===== config.mk =====
export PLATFORM = ihp-sg13g2
export DESIGN_NAME = mac_vec_accumulator
export DESIGN_NICKNAME = d
export VERILOG_FILES = /design/src/rtl/mac_vec_accumulator.sv
export SDC_FILE = /design/constraint.sdc
export NUM_CORES = 1
export LEC_CHECK = 0
export BUFFER_PORTS_ARGS = -buffer_cell sg13g2_buf_2
export CORE_MARGIN = 20
export CORE_UTILIZATION = 61
export DETAILED_ROUTE_END_ITERATION = 8
export PLACE_DENSITY = 0.8
export SYNTH_ARGS = -nofsm -noshare
export SYNTH_HDL_FRONTEND = slang
export SYNTH_SLANG_ARGS = --single-unit

===== constraint.sdc =====
create_clock -name clk -period 5.3 [get_ports clk]
set_clock_uncertainty 0.1 [all_clocks]
set_input_delay 0.53 -clock clk [delete_from_list [all_inputs] [get_ports clk]]
set_output_delay 0.53 -clock clk [all_outputs]
set_load 0.02 [all_outputs]

===== src/rtl/mac_vec_accumulator.sv =====
// Q4.4 x Q4.4 dot-product accumulator into a signed Q10.8 sum with valid/ready result port.
// Define ACC_SATURATE_EN to clamp the sum and report ovf; otherwise the sum wraps.
module mac_vec_accumulator #(
    parameter int IN_W    = 8,
    parameter int ACC_W   = 18,
    parameter int MAX_LEN = 64,
    parameter int CNT_W   = 7
) (
    input  logic             clk,
    input  logic             rst,
    input  logic             in_valid,
    output logic             in_ready,
    input  logic [IN_W-1:0]  in_a,
    input  logic [IN_W-1:0]  in_b,
    input  logic             in_last,
    output logic             acc_valid,
    input  logic             acc_ready,
    output logic [ACC_W-1:0] acc,
    output logic             ovf
);

    localparam int PROD_W = 2 * IN_W;
`ifdef ACC_SATURATE_EN
    localparam int NXT_W = ACC_W + 1;
`else
    localparam int NXT_W = ACC_W;
`endif

    typedef enum logic {
        ACCUM,
        HOLD
    } state_t;

    state_t             state;
    logic [ACC_W-1:0]   sum;
    logic [CNT_W-1:0]   count;
    logic [PROD_W-1:0]  prod;
    logic [NXT_W-1:0]   nxt;
    logic [ACC_W-1:0]   nxt_fit;
    logic               beat;
    logic               done;
    logic               release_hs;

    assign beat       = in_valid & in_ready;
    assign release_hs = (state == HOLD) & acc_ready;
    assign done       = in_last | (count == CNT_W'(MAX_LEN - 1));
    assign prod       = PROD_W'($signed(in_a) * $signed(in_b));

    // Both operands sign-extended to the adder width before summing.
    assign nxt = {{(NXT_W - ACC_W){sum[ACC_W-1]}}, sum}
               + {{(NXT_W - PROD_W){prod[PROD_W-1]}}, prod};

`ifdef ACC_SATURATE_EN
    logic clamp;
    logic ovf_q;

    // Top two bits disagree exactly when the wide sum left the ACC_W range.
    assign clamp = nxt[ACC_W] ^ nxt[ACC_W-1];

    always_comb begin
        nxt_fit = nxt[ACC_W-1:0];
        if (clamp) begin
            nxt_fit = nxt[ACC_W] ? {1'b1, {(ACC_W-1){1'b0}}}
                                 : {1'b0, {(ACC_W-1){1'b1}}};
        end
    end

    always_ff @(posedge clk) begin
        if (rst) begin
            ovf_q <= 1'b0;
        end else if (release_hs) begin
            ovf_q <= 1'b0;
        end else if (beat && clamp) begin
            ovf_q <= 1'b1;
        end
    end

    assign ovf = ovf_q;
`else
    assign nxt_fit = nxt;
    assign ovf     = 1'b0;
`endif

    always_ff @(posedge clk) begin
        if (rst) begin
            state     <= ACCUM;
            sum       <= '0;
            count     <= '0;
            in_ready  <= 1'b1;
            acc_valid <= 1'b0;
            acc       <= '0;
        end else begin
            unique case (state)
                ACCUM: begin
                    if (beat) begin
                        sum   <= nxt_fit;
                        acc   <= nxt_fit;
                        count <= count + 1'b1;
                        if (done) begin
                            state     <= HOLD;
                            in_ready  <= 1'b0;
                            acc_valid <= 1'b1;
                        end
                    end
                end
                HOLD: begin
                    // acc keeps the finished sum until the next beat lands.
                    if (acc_ready) begin
                        state     <= ACCUM;
                        sum       <= '0;
                        count     <= '0;
                        in_ready  <= 1'b1;
                        acc_valid <= 1'b0;
                    end
                end
            endcase
        end
    end

endmodule


==> results of run 1 <==
[where the power goes]
part / internal (uW) / switching [uW]
clock: 126 / 84.8
sequential: 595 / 43.7
combinational: 544 / 730
[cell families (layout without fill, tap and decap cells)]
| logic type | after synthesis | count (layout) | share of synthesized area, % |
|---|---|---|---|
| AO/OA/AOI/OAI | 244 | 244 | 20.2 |
| other | 2 | 47 | 0.119 |
| multiplexers | 11 | 11 | 1.66 |
| AND/OR/NAND/NOR | 469 | 469 | 33.9 |
| flip-flops | 46 | 46 | 18.5 |
| XOR/XNOR | 123 | 123 | 14.6 |
| buffers and inverters | 105 | 138 | 11.0 |
[routing by layer]
layer	routed length, um	vias up
Metal1	-	3546
Metal2	12200	2846
Metal3	7910	144
Metal4	749	2
Metal5	1	-
[worst max-delay path, delay by kind of cell]
family / cells / cell delay (ns)
AO/OA/AOI/OAI: 7 / 1.29
XOR/XNOR: 3 / 0.49
buffers and inverters: 3 / 0.40
AND/OR/NAND/NOR: 10 / 1.57
[through the flow]
stage / hold slack, ns / worst slack (ns) / std cells / power (uW) / area, um^2
after floorplan: 0.164 / 1.58 / 1045 / 1740 / 12500
after global placement: 0.176 / 0.973 / 1067 / 1880 / 12100
after detailed placement: 0.184 / 0.810 / 1067 / 1910 / 12100
after CTS: 0.192 / 0.985 / 1078 / 2130 / 12400
after global routing: 0.208 / 0.581 / 1078 / 2300 / 12400
final: 0.184 / 0.980 / 1078 / 2120 / 12400
[final cells by class]
| class | count | area share (%) |
|---|---|---|
| clock buffer | 9 | 1.72 |
| timing repair buffer | 97 | 6.28 |
| sequential | 46 | 18.2 |
| tie | 47 | 2.76 |
| multi-input combinational | 847 | 69.6 |
| clock inverter | 2 | 0.0881 |
| inverter | 30 | 1.35 |
[registers in the layout, summed over array words and instances, names as in the netlist]
name	cells
acc	18
sum	18
count	7
acc_valid	1
in_ready	1
state	1
[how the worst max path moves through the flow]
stage	slack [ns]	from	endpoint	cells after the start
2_1_floorplan	1.58	in_b[2]	sum[15]$_SDFFE_PP0P_	23
4_1_cts	0.98	in_a[3]	sum[15]$_SDFFE_PP0P_	23
6_report	0.98	in_a[3]	sum[15]$_SDFFE_PP0P_	23
5_1_grt	0.58	in_a[3]	sum[15]$_SDFFE_PP0P_	23
3_5_place_dp	0.81	in_a[3]	sum[15]$_SDFFE_PP0P_	23
3_3_place_gp	0.97	in_a[3]	sum[15]$_SDFFE_PP0P_	23
[placed cells by master (no fill, tap or decap), types with 3 or more instances in the layout]
| cell type | n |
|---|---|
| and4_1 | 6 |
| nand3b_1 | 10 |
| or2_1 | 21 |
| buf_2 | 40 |
| nand2_2 | 8 |
| nor2_2 | 4 |
| a21oi_1 | 82 |
| a21oi_2 | 6 |
| o21ai_1 | 93 |
| dfrbpq_1 | 46 |
| nor4_1 | 9 |
| nor3_2 | 3 |
| nor3_1 | 36 |
| a21o_1 | 24 |
| mux2_1 | 9 |
| xnor2_1 | 88 |
| and3_1 | 12 |
| or3_1 | 5 |
| nor2b_1 | 20 |
| a221oi_1 | 16 |
| inv_1 | 30 |
| buf_1 | 57 |
| nor2_1 | 82 |
| nand4_1 | 14 |
| tiehi | 46 |
| nand3_1 | 25 |
| nand2_1 | 154 |
| buf_8 | 9 |
| and2_1 | 25 |
| a22oi_1 | 22 |
| xor2_1 | 35 |
| or2_2 | 3 |
| nand2b_1 | 20 |
| nor4_2 | 4 |
==> flow_summary.json, run 1 <==
{
  "outcome": "finished clean",
  "synthToLayoutAreaGrowth_pct": 1.22,
  "cp-start-kind": "input port",
  "drt-total-wl_um": 20800,
  "syn_area_um2": 12200,
  "syn_area_per_cell_um2": 12.2,
  "yosysUniqueCellTypes": 44,
  "dr.first_iter.drc_count": 319,
  "whs_path_depth": 2,
  "num_io_pins": 42,
  "cpPeakStageDelay_ns": 0.28,
  "clock.fmax_ghz": 0.231,
  "holdCritPathClass": "register to register",
  "grt-busiest-layer": "Metal2",
  "p_leak_uw": 0.463,
  "drv_cap": 0,
  "globalplace.congestion": 0.483,
  "clock_sinks": 46,
  "overflow": 0,
  "numCtsBuffers": 9,
  "crit_type": "input port to register",
  "cts_tree": "done",
  "finalCritPeriodShare_pct": 81.5,
  "hold-path-endpoint": "acc[17]$_SDFFE_PP0P_",
  "finalHoldViolCount": 0,
  "synth_ff_type": "dfrbpq_1",
  "ant_nets": 0,
  "drv_slew": 0,
  "tightest_slew_ns": 0.436,
  "dr.pass1.iters": 4,
  "cp.required_ns": 5.25,
  "synth_most_common_cell": "nand2_1",
  "r2r-end": "sum[15]$_SDFFE_PP0P_",
  "yosys.area.top_type": "dfrbpq_1",
  "via_per_inst": 6.06,
  "cp-end-kind": "register",
  "postCtsSetupRepairBufs": 0,
  "ys_ff_latch": 46,
  "crit_chain": "buf_2, buf_1, buf_1, nand4_1, xnor2_1, xnor2_1, nand2b_1, a21o_1, a22oi_1, nor3_1, or4_1, xnor2_1, a221oi_1, nor4_2, o21ai_1, nor4_2, nor4_2, a21oi_1, and4_1, o21ai_1, a21oi_2, nor4_1, nand3b_1",
  "syn_inst": 1000,
  "ff2ff_path_depth": 20,
  "final_core_util_pct": 64.4,
  "use_metal2_pct": 23.9,
  "fin_tns_setup_ns": 0,
  "cts_hold_buf": 0,
  "synth_commonest_cells": "154 x nand2_1, 93 x o21ai_1, 88 x xnor2_1",
  "use_metal4_pct": 0.0949,
  "coreArea_um2": 19200,
  "yosysSeqAreaShare_pct": 18.5,
  "clk_latency_ns": 0.17,
  "fp.dieArea_um2": 32900,
  "synth_area_leaders": "dfrbpq_1 18%, xnor2_1 10%, nand2_1 9.2%",
  "cts_resized": 0,
  "final_nets": 1099,
  "synth_top_area_share_pct": 18.5,
  "drv_fanout": 0,
  "wl_per_cell_um": 19.3,
  "port_buffers": 40,
  "diodes": 0,
  "hp-start": "acc[17]$_SDFFE_PP0P_",
  "grt_pass1_wl_um": 36000,
  "r2r_slack_ns": 1.78,
  "rsz0062_at_grt": "no",
  "ys_warn_count": 1,
  "first_global_vias": 6322,
  "cp_max_fo": 8,
  "grt_use_metal3_pct": 11.8,
  "vias": 6538,
  "min_period_ns": 4.32,
  "dieHeight_um": 181,
  "ir_drop_mv": 3.82,
  "clk_pin_slew_worst_paths_ns": 0.03,
  "multi_input_area_um2": 8600,
  "drc": 0,
  "h-tree-depth": 3,
  "tapCellCount": 0,
  "regArea_um2": 2250,
  "dpl.hpwl_um": 17200,
  "drive_gt1_share_pct": 8.16,
  "ctsLongestPathBuffers": 2,
  "power.density_nw_per_um2": 172,
  "antenna_found_initial": 0,
  "start_util_pct": 63.6,
  "r2r_start": "sum[0]$_SDFFE_PP0P_",
  "die_width_um": 181,
  "grt_max_degree": 9,
  "max-slew-margin-rel_pct": 82.6,
  "cts-root-buf": "buf_8",
  "setup-violations-final": 0,
  "arrival_ns": 4.27,
  "fillers": 1122,
  "cp_slowest_cell": "nand4_1",
  "globalRouteTotalUtil_pct": 8.60,
  "rows": 36
}
Note: power is estimated with default switching activity, not from simulation.
==> run 2, diff against run 1 <==
clock period = 4.4 ns   (was 5.3 ns; I/O delays follow)
==> flow_summary.json, run 2 (synthesis results as in run 1) <==
{
  "outcome": "finished clean",
  "port_buffers": 40,
  "ant_nets": 0,
  "ctsLongestPathBuffers": 2,
  "via_per_inst": 6.10,
  "coreArea_um2": 19200,
  "clock.fmax_ghz": 0.245,
  "cts-root-buf": "buf_8",
  "finalHoldViolCount": 0,
  "fin_tns_setup_ns": 0,
  "reg_top3": "acc (18), sum (18), count (7)",
  "grt_pass1_wl_um": 35900,
  "postCtsSetupRepairBufs": 0,
  "cp-end-kind": "register",
  "drt-total-wl_um": 21100,
  "diodes": 0,
  "dieHeight_um": 181,
  "wl_per_cell_um": 19.4,
  "cts_hold_buf": 0,
  "dr_wl_metal4_um": 713,
  "crit_type": "input port to register",
  "fp.dieArea_um2": 32900,
  "drv_cap": 0,
  "drv_slew": 0,
  "die_width_um": 181,
  "dpl.hpwl_um": 17200,
  "drt-metal2-wl_um": 12000,
  "grt_max_degree": 9,
  "fillers": 1073,
  "power.density_nw_per_um2": 206,
  "cp-start-kind": "input port",
  "h-tree-depth": 3,
  "holdCritPathClass": "register to register",
  "start_util_pct": 63.6,
  "cts_tree": "done",
  "clk_latency_ns": 0.17,
  "num_io_pins": 42,
  "final_cell_mix": "154 x nand2_1, 93 x o21ai_1, 88 x xnor2_1",
  "cts_resized": 0,
  "overflow": 0,
  "max-slew-margin-rel_pct": 82.4,
  "cp.required_ns": 4.35,
  "final_common_cell": "nand2_1",
  "rsz0062_at_grt": "no",
  "p_leak_uw": 0.470,
  "cp_max_fo": 8,
  "globalplace.congestion": 0.481,
  "clock_sinks": 46,
  "first_global_vias": 6267,
  "min_period_ns": 4.08,
  "antenna_found_initial": 0,
  "synthToLayoutAreaGrowth_pct": 1.99,
  "setup-violations-final": 0,
  "arrival_ns": 4.03,
  "clk_pin_slew_worst_paths_ns": 0.03,
  "drc": 0,
  "finalCritPeriodShare_pct": 92.8,
  "top_layer": "Metal4",
  "dr.pass1.iters": 4,
  "tapCellCount": 0,
  "tightest_slew_ns": 0.441,
  "dr.first_iter.drc_count": 366,
  "drv_fanout": 0,
  "rows": 36,
  "numCtsBuffers": 9,
  "globalRouteTotalUtil_pct": 8.65,
  "drive_gt1_share_pct": 8.44,
  "ir_drop_mv": 6.14,
  "vias": 6648,
  "final_nets": 1111,
  "wl_metal3_um": 8390,
  "whs_ns": 0.182
}
-- run 2: power breakdown --
part           switching [uW]  internal (uW)  total [uW]
Combinational             882            660        1540
Clock                     102            152         254
Sequential               54.9            717         772
-- run 2: worst max-delay path, stage by stage --
cell and delay, ns:
buf_2 0.08, buf_1 0.17, nand4_1 0.30, xnor2_1 0.20, xor2_1 0.15, nor2_1 0.10, a21oi_1 0.10, a22oi_1 0.21
nor3_1 0.10, or4_1 0.22, xnor2_1 0.13, a221oi_1 0.23, nor4_2 0.11, o21ai_1 0.24, nor4_2 0.11, nor4_2 0.28
a21oi_1 0.14, and4_1 0.16, o21ai_1 0.21, a21oi_2 0.12, nor4_1 0.13, nand3b_1 0.10
-- run 2: metal layers --
layer,global-route usage (%),vias up
Metal1,-,3568
Metal2,23.5,2926
Metal3,12.4,154
Metal4,0,0
Metal5,0,-
-- run 2: stage by stage --
stage / util, % / power [uW] / cell area (um^2) / setup WS [ns] / cells
2_1_floorplan: - / 2090 / 12500 / 0.768 / 1045
3_3_place_gp: 63.4 / 2270 / 12200 / 0.265 / 1072
3_5_place_dp: 63.4 / 2310 / 12200 / 0.128 / 1072
4_1_cts: 64.6 / 2570 / 12400 / 0.307 / 1083
5_1_grt: 64.9 / 2770 / 12500 / 0.0000369 / 1090
6_report: 64.9 / 2570 / 12500 / 0.317 / 1090
-- run 2: layout make-up --
| type | instances | area (um^2) | area share (%) |
|---|---|---|---|
| clock inverter | 2 | 10.9 | 0.0874 |
| sequential | 46 | 2250 | 18.1 |
| tie | 47 | 341 | 2.74 |
| clock buffer | 9 | 212 | 1.70 |
| inverter | 30 | 167 | 1.34 |
| multi-input combinational | 847 | 8600 | 69.0 |
| timing repair buffer | 109 | 871 | 6.99 |
-- run 2: path summary, 6_finish.rpt --
check | startpoint | endpoint | slack (ns) | depth (start not counted)
min | acc[16]$_SDFFE_PP0P_ | acc[16]$_SDFFE_PP0P_ | 0.18 | 2
max reg2reg | sum[0]$_SDFFE_PP0P_ | sum[15]$_SDFFE_PP0P_ | 0.91 | 20
max | in_a[2] | sum[15]$_SDFFE_PP0P_ | 0.32 | 22
min reg2reg | acc[16]$_SDFFE_PP0P_ | acc[16]$_SDFFE_PP0P_ | 0.18 | 2
==> run 3, diff against run 2 <==
BUFFER_PORTS_ARGS = -buffer_cell sg13g2_buf_1   (was -buffer_cell sg13g2_buf_2)
REMOVE_ABC_BUFFERS = 1   (was default)
==> flow_summary.json, run 3 (synthesis results as in run 1) <==
{
  "outcome": "finished clean",
  "drv_cap": 0,
  "grt_pass1_wl_um": 35600,
  "cts_tree": "done",
  "use_metal4_pct": 0,
  "die_width_um": 181,
  "wl_per_cell_um": 19.5,
  "cp-start-kind": "input port",
  "power.density_nw_per_um2": 209,
  "grt_max_degree": 9,
  "globalplace.congestion": 0.487,
  "coreArea_um2": 19200,
  "tightest_slew_ns": 0.347,
  "rows": 36,
  "crit_type": "input port to register",
  "setup-violations-final": 0,
  "h-tree-depth": 3,
  "arrival_ns": 4.01,
  "clk_pin_slew_worst_paths_ns": 0.03,
  "vias": 6678,
  "grt-busiest-layer": "Metal2",
  "final_core_util_pct": 64.9,
  "globalRouteTotalUtil_pct": 8.62,
  "final_cell_mix": "154 x nand2_1, 109 x buf_1, 93 x o21ai_1",
  "tapCellCount": 0,
  "clock.fmax_ghz": 0.245,
  "finalHoldViolCount": 0,
  "clk_latency_ns": 0.17,
  "drv_slew": 0,
  "p_leak_uw": 0.467,
  "fillers": 1084,
  "multi_input_area_um2": 8610,
  "whs_ns": 0.188,
  "reg_top3": "acc (18), sum (18), count (7)",
  "first_global_vias": 6294,
  "clock_sinks": 46,
  "use_metal2_pct": 23.2,
  "ant_nets": 0,
  "finalCritPeriodShare_pct": 92.6,
  "drv_fanout": 0,
  "cp-end-kind": "register",
  "numCtsBuffers": 9,
  "cp_max_fo": 8,
  "place_inst": 1076,
  "dpl.hpwl_um": 17300,
  "fp.dieArea_um2": 32900,
  "dr.first_iter.drc_count": 385,
  "cts-root-buf": "buf_8",
  "min_period_ns": 4.08,
  "drive_gt1_share_pct": 5.02,
  "synthToLayoutAreaGrowth_pct": 2.06,
  "diodes": 0,
  "via_per_inst": 6.09,
  "ctsLongestPathBuffers": 2,
  "r2r_slack_ns": 0.96,
  "final_common_cell": "nand2_1",
  "drt-total-wl_um": 21400,
  "num_io_pins": 42,
  "drc": 0,
  "regArea_um2": 2250,
  "max-slew-margin-rel_pct": 86.2,
  "grt_use_metal3_pct": 12.5,
  "final_nets": 1117,
  "antenna_found_initial": 0,
  "layout.cells.non_filler": 1096,
  "cts_hold_buf": 0,
  "holdCritPathClass": "register to register",
  "dieHeight_um": 181,
  "ir_drop_mv": 9.19,
  "start_util_pct": 63.6,
  "overflow": 0,
  "cp.required_ns": 4.33,
  "port_buffers": 40,
  "dr.pass1.iters": 5
}
==> run 3: changes by cell type in the layout (fill, tap and decap cells not counted), sizes merged <==
cell and change:
buf +6
==> run 3: critical path, stage by stage <==
cell and delay, ns:
buf_1 0.15, buf_1 0.23, nand2_1 0.15, o21ai_1 0.29, xnor2_1 0.21, xnor2_1 0.18
xnor2_1 0.18, a21o_1 0.13, a21oi_1 0.11, or4_2 0.29, a21o_1 0.14, o21ai_1 0.14
a21o_2 0.17, a21oi_2 0.08, o21ai_1 0.15, a21oi_1 0.10, o21ai_1 0.13, nand4_1 0.21
a21oi_1 0.13, mux2_1 0.18, xnor2_1 0.11, o21ai_1 0.10
==> run 3: what timing repair did <==
action / in CTS / in global routing
endpoints found under the setup margin: 0 / 6
setup buffers: 0 / 9
hold endpoints to repair: 0 / 0
resized for setup: 0 / 1
==> run 3: area by class of cell <==
cell class	instances	area share [%]
multi-input combinational	847	69.0
clock inverter	2	0.0873
clock buffer	9	1.70
timing repair buffer	115	7.02
tie	47	2.74
inverter	30	1.34
sequential	46	18.1
==> run 3: power breakdown <==
group          switching [uW]  total, uW  internal [uW]
Sequential               54.9        772            717
Combinational             894       1570            680
Clock                     106        258            152
==> run 3: layer usage <==
layer | share of wire, % | wire, um
Metal2 | 57 | 12300
Metal3 | 39 | 8420
Metal4 | 3.3 | 697
Metal5 | 0 | 0
==> run 3: final timing paths <==
check	start	end	cells past startpoint
max	in_b[3]	sum[16]$_SDFFE_PP0P_	22
min	acc[17]$_SDFFE_PP0P_	acc[17]$_SDFFE_PP0P_	2
max reg2reg	sum[0]$_SDFFE_PP0P_	acc[14]$_SDFFE_PP0P_	22
min reg2reg	acc[17]$_SDFFE_PP0P_	acc[17]$_SDFFE_PP0P_	2
==> run 3: through the flow <==
stage	worst slack [ns]	setup TNS [ns]	power, uW	instance area (um^2)
floorplan	0.824	0	2000	11400
global placement	0.157	0	2250	12100
detailed placement	0.0648	0	2300	12100
CTS	0.235	0	2560	12400
global route	-0.0191	-0.0233	2810	12500
finish	0.324	0	2600	12500
